**src/rtl/udp_frame_initiator_pkg.sv**
```systemverilog
// rtl/udp_frame_initiator_pkg.sv - shared states, header layout and default addressing for the UDP frame initiator
package udp_frame_initiator_pkg;

    typedef enum logic [3:0] {
        ST_IDLE,
        ST_LOAD,
        ST_SEND,
        ST_REQ,
        ST_WAIT_RX,
        ST_H0,
        ST_H1,
        ST_H2,
        ST_DATA,
        ST_DISCARD,
        ST_CHECK
    } state_t;

    localparam int          HEAD_WORDS         = 3;
    localparam logic [31:0] DEF_MSGID          = 32'h7469_7277;
    localparam logic [31:0] DEF_PEER_IP        = {8'd192, 8'd168, 8'd10, 8'd14};
    localparam logic [15:0] DEF_PEER_PORT      = 16'd2390;
    localparam logic [15:0] DEF_LOCAL_PORT     = 16'd11451;

    // States in which the reply deadline is running.
    function automatic logic reply_window(input state_t s);
        return s inside {ST_WAIT_RX, ST_H0, ST_H1, ST_H2, ST_DATA, ST_DISCARD, ST_CHECK};
    endfunction

endpackage

```
**src/rtl/udp_byte_shifter.sv**
```systemverilog
// rtl/udp_byte_shifter.sv - parallel-load MSB-first byte serializer/deserializer with saturating byte counter
module udp_byte_shifter #(
    parameter int WIDTH = 80
) (
    input  logic             sysclk,
    input  logic             rst,
    input  logic             load,
    input  logic [WIDTH-1:0] load_data,
    input  logic             clear,
    input  logic             shift,
    input  logic [7:0]       shift_in,
    output logic [WIDTH-1:0] data,
    output logic [7:0]       count
);

    always_ff @(posedge sysclk or posedge rst) begin
        if (rst) begin
            data  <= '0;
            count <= 8'd0;
        end else if (load) begin
            data  <= load_data;
            count <= 8'd0;
        end else if (clear) begin
            data  <= '0;
            count <= 8'd0;
        end else if (shift) begin
            data <= {data[WIDTH-9:0], shift_in};
            if (count != 8'hFF) begin
                count <= count + 8'd1;
            end
        end
    end

endmodule

```
**src/rtl/udp_frame_initiator.sv**
```systemverilog
// rtl/udp_frame_initiator.sv - periodic UDP command sender that validates and latches the peer's reply
module udp_frame_initiator
    import udp_frame_initiator_pkg::*;
#(
    parameter int          BUFFER_SIZE   = 80,
    parameter logic [31:0] MSGID         = DEF_MSGID,
    parameter logic [31:0] PEER_IP       = DEF_PEER_IP,
    parameter logic [15:0] PEER_PORT     = DEF_PEER_PORT,
    parameter logic [15:0] LOCAL_PORT    = DEF_LOCAL_PORT,
    parameter logic [31:0] PERIOD        = 32'd50000,
    parameter logic [31:0] REPLY_TIMEOUT = 32'd25000
) (
    input  logic                    sysclk,
    input  logic                    rst,
    input  logic [BUFFER_SIZE-33:0] tx_data,
    output logic [BUFFER_SIZE-33:0] rx_data,
    output logic                    pkg_timeout,
    output logic                    cycle_done,
    output logic [31:0]             tx_ip_o,
    output logic [15:0]             tx_dst_port_o,
    output logic                    tx_req_o,
    input  logic                    tx_req_rdy_i,
    output logic [7:0]              tx_data_o,
    output logic                    tx_data_av_o,
    input  logic                    rx_head_av_i,
    input  logic [31:0]             rx_head_i,
    output logic                    rx_head_rdy_o,
    input  logic                    rx_data_av_i,
    input  logic [7:0]              rx_data_i
);

    localparam int         PW          = BUFFER_SIZE - 32;
    localparam logic [7:0] FRAME_BYTES = 8'(BUFFER_SIZE / 8);
    localparam logic [7:0] LAST_BYTE   = 8'(BUFFER_SIZE / 8 - 1);
    localparam logic [1:0] HEAD_SKIP   = 2'(HEAD_WORDS);

    state_t                 state, state_nx;
    logic [31:0]            period_cnt, reply_cnt;
    logic [1:0]             head_skip;
    logic                   ip_ok;
    logic [BUFFER_SIZE-1:0] tx_frame, rx_frame;
    logic [7:0]             tx_count, rx_count;
    logic                   period_wrap, reply_expired, head_free;
    logic                   stray_accept, reply_accept, head_match, frame_ok;
    logic                   frame_valid, timeout_hit;
    logic                   tx_load, tx_shift, rx_clear, rx_shift;
    logic                   unused_tx;

    assign period_wrap   = (period_cnt == PERIOD - 32'd1);
    assign reply_expired = (reply_cnt >= REPLY_TIMEOUT);
    // After any header accept the next HEAD_WORDS clocks carry its words, not a new header.
    assign head_free     = (head_skip == 2'd0);
    assign stray_accept  = rx_head_av_i && head_free && (state inside {ST_IDLE, ST_LOAD, ST_SEND, ST_REQ});
    assign reply_accept  = rx_head_av_i && head_free && (state == ST_WAIT_RX) && !reply_expired;
    assign rx_head_rdy_o = stray_accept || reply_accept;
    assign head_match    = ip_ok && (rx_head_i[31:16] == PEER_PORT) && (rx_head_i[15:0] == LOCAL_PORT);
    assign frame_ok      = (rx_count == FRAME_BYTES) && (rx_frame[BUFFER_SIZE-1 -: 32] == MSGID);

    assign tx_load       = (state == ST_LOAD) && tx_req_rdy_i;
    assign tx_shift      = (state == ST_SEND);
    assign rx_clear      = (state == ST_H2);
    assign rx_shift      = (state == ST_DATA) && rx_data_av_i;

    assign tx_data_av_o  = (state == ST_SEND);
    assign tx_data_o     = tx_data_av_o ? tx_frame[BUFFER_SIZE-1 -: 8] : 8'h00;
    assign tx_req_o      = (state == ST_REQ) && tx_req_rdy_i;
    assign tx_ip_o       = PEER_IP;
    assign tx_dst_port_o = PEER_PORT;
    assign unused_tx     = ^tx_frame[BUFFER_SIZE-9:0];

    udp_byte_shifter #(.WIDTH(BUFFER_SIZE)) u_tx_shifter (
        .sysclk    (sysclk),
        .rst       (rst),
        .load      (tx_load),
        .load_data ({MSGID, tx_data}),
        .clear     (1'b0),
        .shift     (tx_shift),
        .shift_in  (8'h00),
        .data      (tx_frame),
        .count     (tx_count)
    );

    udp_byte_shifter #(.WIDTH(BUFFER_SIZE)) u_rx_shifter (
        .sysclk    (sysclk),
        .rst       (rst),
        .load      (1'b0),
        .load_data ('0),
        .clear     (rx_clear),
        .shift     (rx_shift),
        .shift_in  (rx_data_i),
        .data      (rx_frame),
        .count     (rx_count)
    );

    always_ff @(posedge sysclk or posedge rst) begin
        if (rst) begin
            state <= ST_IDLE;
        end else begin
            state <= state_nx;
        end
    end

    always_comb begin
        state_nx    = state;
        frame_valid = 1'b0;
        timeout_hit = 1'b0;
        case (state)
            ST_IDLE:    if (period_wrap) state_nx = ST_LOAD;
            ST_LOAD:    if (tx_req_rdy_i) state_nx = ST_SEND;
            ST_SEND:    if (tx_count == LAST_BYTE) state_nx = ST_REQ;
            ST_REQ:     if (tx_req_rdy_i) state_nx = ST_WAIT_RX;
            ST_WAIT_RX: begin
                if (reply_expired) begin
                    timeout_hit = 1'b1;
                    state_nx    = ST_IDLE;
                end else if (reply_accept) begin
                    state_nx = ST_H0;
                end
            end
            ST_H0, ST_H1, ST_H2: begin
                if (reply_expired) begin
                    timeout_hit = 1'b1;
                    state_nx    = ST_IDLE;
                end else if (state == ST_H0) begin
                    state_nx = ST_H1;
                end else if (state == ST_H1) begin
                    state_nx = ST_H2;
                end else begin
                    state_nx = head_match ? ST_DATA : ST_DISCARD;
                end
            end
            // A reply already in flight is finished before the deadline is judged.
            ST_DATA:    if (!rx_data_av_i && rx_count != 8'd0) state_nx = ST_CHECK;
            ST_DISCARD: begin
                if (reply_expired) begin
                    timeout_hit = 1'b1;
                    state_nx    = ST_IDLE;
                end else if (!rx_data_av_i) begin
                    state_nx = ST_WAIT_RX;
                end
            end
            ST_CHECK: begin
                if (frame_ok) begin
                    frame_valid = 1'b1;
                    state_nx    = ST_IDLE;
                end else if (reply_expired) begin
                    timeout_hit = 1'b1;
                    state_nx    = ST_IDLE;
                end else begin
                    state_nx = ST_WAIT_RX;
                end
            end
            default:    state_nx = ST_IDLE;
        endcase
    end

    always_ff @(posedge sysclk or posedge rst) begin
        if (rst) begin
            period_cnt  <= 32'd0;
            reply_cnt   <= 32'd0;
            head_skip   <= 2'd0;
            ip_ok       <= 1'b0;
            pkg_timeout <= 1'b1;
            cycle_done  <= 1'b0;
            rx_data     <= '0;
        end else begin
            period_cnt <= period_wrap ? 32'd0 : period_cnt + 32'd1;
            if (tx_req_o) begin
                reply_cnt <= 32'd0;
            end else if (reply_window(state) && reply_cnt != '1) begin
                reply_cnt <= reply_cnt + 32'd1;
            end
            if (rx_head_rdy_o) begin
                head_skip <= HEAD_SKIP;
            end else if (!head_free) begin
                head_skip <= head_skip - 2'd1;
            end
            if (state == ST_H0) begin
                ip_ok <= (rx_head_i == PEER_IP);
            end
            if (timeout_hit) begin
                pkg_timeout <= 1'b1;
            end else if (frame_valid) begin
                pkg_timeout <= 1'b0;
            end
            cycle_done <= frame_valid;
            if (frame_valid) begin
                rx_data <= rx_frame[PW-1:0];
            end
        end
    end

endmodule

```
**config.mk**
```make
export PLATFORM = ihp-sg13g2
export DESIGN_NAME = udp_frame_initiator
export DESIGN_NICKNAME = d
export VERILOG_FILES = /design/src/rtl/udp_frame_initiator_pkg.sv /design/src/rtl/udp_byte_shifter.sv /design/src/rtl/udp_frame_initiator.sv
export SDC_FILE = /design/constraint.sdc
export NUM_CORES = 1
export LEC_CHECK = 0
export BUFFER_PORTS_ARGS = -buffer_cell sg13g2_buf_2
export CAP_MARGIN = 25
export CORE_ASPECT_RATIO = 1.2
export CORE_UTILIZATION = 58
export CTS_BUF_LIST = sg13g2_buf_8
export DETAILED_ROUTE_END_ITERATION = 16
export GPL_TIMING_DRIVEN = 0
export PLACE_DENSITY_LB_ADDON = 0.1
export SKIP_CTS_REPAIR_TIMING = 1
export SYNTH_ARGS = -nofsm -noshare
export SYNTH_HDL_FRONTEND = slang
export SYNTH_SLANG_ARGS = --single-unit
```
**constraint.sdc**
```tcl
create_clock -name sysclk -period 8.25 [get_ports sysclk]
set_input_delay 0.825 -clock sysclk [delete_from_list [all_inputs] [get_ports sysclk]]
set_output_delay 0.825 -clock sysclk [all_outputs]
set_load 0.05 [all_outputs]
```
==> metrics <==
Peak VDD IR=5870 uV; Max Cap Violations=0; share of cells above drive strength 1=12.9%; commonest non-fill, non-tap cell in the layout=dfrbpq_1; Slew Limit Headroom=87.2%; largest net degree at the start of global routing=9; RR Startpoint=state[0]; synthesis-stage register bit count=297; required time of the critical path=7420 ps; Max stage delay on crit path=190 ps; detailed-route via count=~11000; Cell Area, Synth=24800 um2; dpl ws=between 5000 and 6000 ps; CTS H-tree lvls=3; top_reg_cell synth=dfrbpq_1; Seq/Total Area, Yosys=58.8%; crit path launch type=register; worst slew pin tran=320 ps; Fin Clk Skew=8.54 ps; DP Wirelength=37100 um; net count reported at finish=~1900; Antenna diodes=0; final core utilization=68.0%; CTS Sinks=just under 300; Die Wd=about 220 um; antenna violations before repair=0; max-fanout violation count=0; Total GRT Usage=10.6%; Clock Path Buffers=3; Most Frequent Cell on Critical Path=buf_1; Leak Pwr=1000 nW; Crit Path Max Fanout=8; final slew viol count=0; Reg-to-Reg End=u_tx_shifter.data[20]; DIE AREA=58400 um2; Yosys cell types=34; Clock Pin Slew Worst Setup and Hold Paths=about 30 ps; Port Buf Inserts=153; period utilization=33.4%; min-delay src=head_skip[0]; hold worst-path end=head_skip[0]; CP Cell Sequence=buf_2 -> buf_1 -> inv_1 -> nor2_1 -> and3_1 -> buf_1 -> buf_1 -> buf_1 -> buf_1 -> buf_2; Hold WS=between 200 and 300 ps; remaining antenna violation count=0; PwrDens=137 nW/um2; vias in the first global route=approximately 11000; Tap Cells=0; Syn Inst Count=1396; Crit Path Class=register to primary output; non-filler cells in the finished layout=approximately 1800; wire length per cell=26.8 um; Core ar.=around 42000 um2; area grow syn2layout=15.3%; worst min path class=register to register; CTS tree=done; grt total ovfl=0; slack of the critical path=5500 ps; routed length on Metal3=20000 um; Syn. warnings=1; DRT iter0 DRCs=542; CTS Root Cell=buf_8; RSZ-0062 raised after global routing=no; Max Clk Rate=363 MHz; DRC viols=0; placed cell count=about 1700; r2r setup slk=6120 ps; status=completed; Num CTS Buffers=47; Slowest-stage cell, CP=buf_1; worst-skew pair later-pin latency=between 200 and 300 ps; most frequent cells in the layout=dfrbpq_1, buf_1, buf_2; Worst EP arrival=1930 ps; first-pass GRT wire length=75100 um; I/O pins=202; post-layout minimum cycle time=2750 ps; TNS Setup=0 ps; Final Hold Fails=0; Metal4 Wirelength=~1200 um; Initial Util=59.0%; number of vias per cell=6.08; DRT Pass-1 Iters=4; WL Metal2=26200 um; Die Y=261 um; final wirelength=around 47000 um; hold path depth=1; depth of the most critical reg-to-reg path=12; Avg Cell Area, Syn=roughly 18 um2; Setup crit end kind=primary output; Placement Rows=a little under 60; RePlAce Congestion=0.594; Final Setup Violations=0
[power breakdown]
part	internal [mW]	switching, mW
clock network	0.440	0.349
logic	0.268	0.478
registers	2.28	0.0873
total	2.99	0.914
[cell families after synthesis]
family,count (synthesis),share of synthesized area [%]
xor gates and xnor gates,53,3.11
other,2,0.0586
DFF,297,58.8
buffers and inverters,277,7.40
and+or+nand+nor,464,16.8
AOI/OAI and AO/OA,252,10.1
muxes,51,3.74
[Yosys cell counts (30+ instances only)]
master | number | area share (%)
dfrbpq_1 | 297 | 59
o21ai_1 | 135 | 4.9
inv_1 | 134 | 2.9
nand2_1 | 126 | 3.7
buf_1 | 124 | 3.6
nand3_1 | 124 | 4.5
nor2_1 | 68 | 2.0
a22oi_1 | 53 | 2.3
mux2_1 | 51 | 3.7
a21oi_1 | 31 | 1.1
xnor2_1 | 31 | 1.8
a21o_1 | 30 | 1.5
[per-stage QoR]
stage / total power, mW / cell area (um2)
after floorplan: 2.91 / 25100
after global placement: 3.09 / 26500
after detailed placement: 3.13 / 27400
after CTS: 3.91 / 28600
after global routing: 4.07 / 28600
final: 3.91 / 28600
[layout make-up]
class,instances,area (um2)
Buffer,143,1100
Clock buffer,49,1160
Clock inverter,2,23.6
Fill cell,1973,13400
Inverter,134,729
Multi-Input combinational cell,820,8360
Sequential cell,297,14500
Tie cell,48,348
Timing Repair Buffer,276,2280
[worst max path at each step]
stage                             from       endpoint  slack [ps]  depth (start not counted)
final                         state[0]       tx_req_o        5500                         10
after global routing          state[0]       tx_req_o        5280                         10
after CTS                     state[0]       tx_req_o        5460                         10
after detailed placement  tx_req_rdy_i       tx_req_o        5610                          7
after global placement             rst  reply_cnt[20]         320                          2
after floorplan                    rst     cycle_done        2210                          1
[sequential cells by signal, indices dropped and copies added (netlist names)]
| name | count |
|---|---|
| head_skip | 2 |
| state | 4 |
| period_cnt | 32 |
| ip_ok | 1 |
| rx_data | 48 |
| cycle_done | 1 |
| u_tx_shifter.data | 80 |
| reply_cnt | 32 |
| u_tx_shifter.count | 8 |
| u_rx_shifter.count | 8 |
| u_rx_shifter.data | 80 |
| pkg_timeout | 1 |
[critical path, delay by kind of cell (launching register included)]
family / cells / cell delay (ps)
and+or+nand+nor: 2 / 300
DFF: 1 / 170
buffers and inverters: 8 / 1170
[routing by layer]
layer   global-route usage [%]  share of wire, %  up-vias
Metal1                       -                 -     5649
Metal2                    27.9                55     4891
Metal3                    15.8                42      216
Metal4                  0.0823               2.6        2
Metal5                       0                 0        -
(Power assumes the default switching activity.)
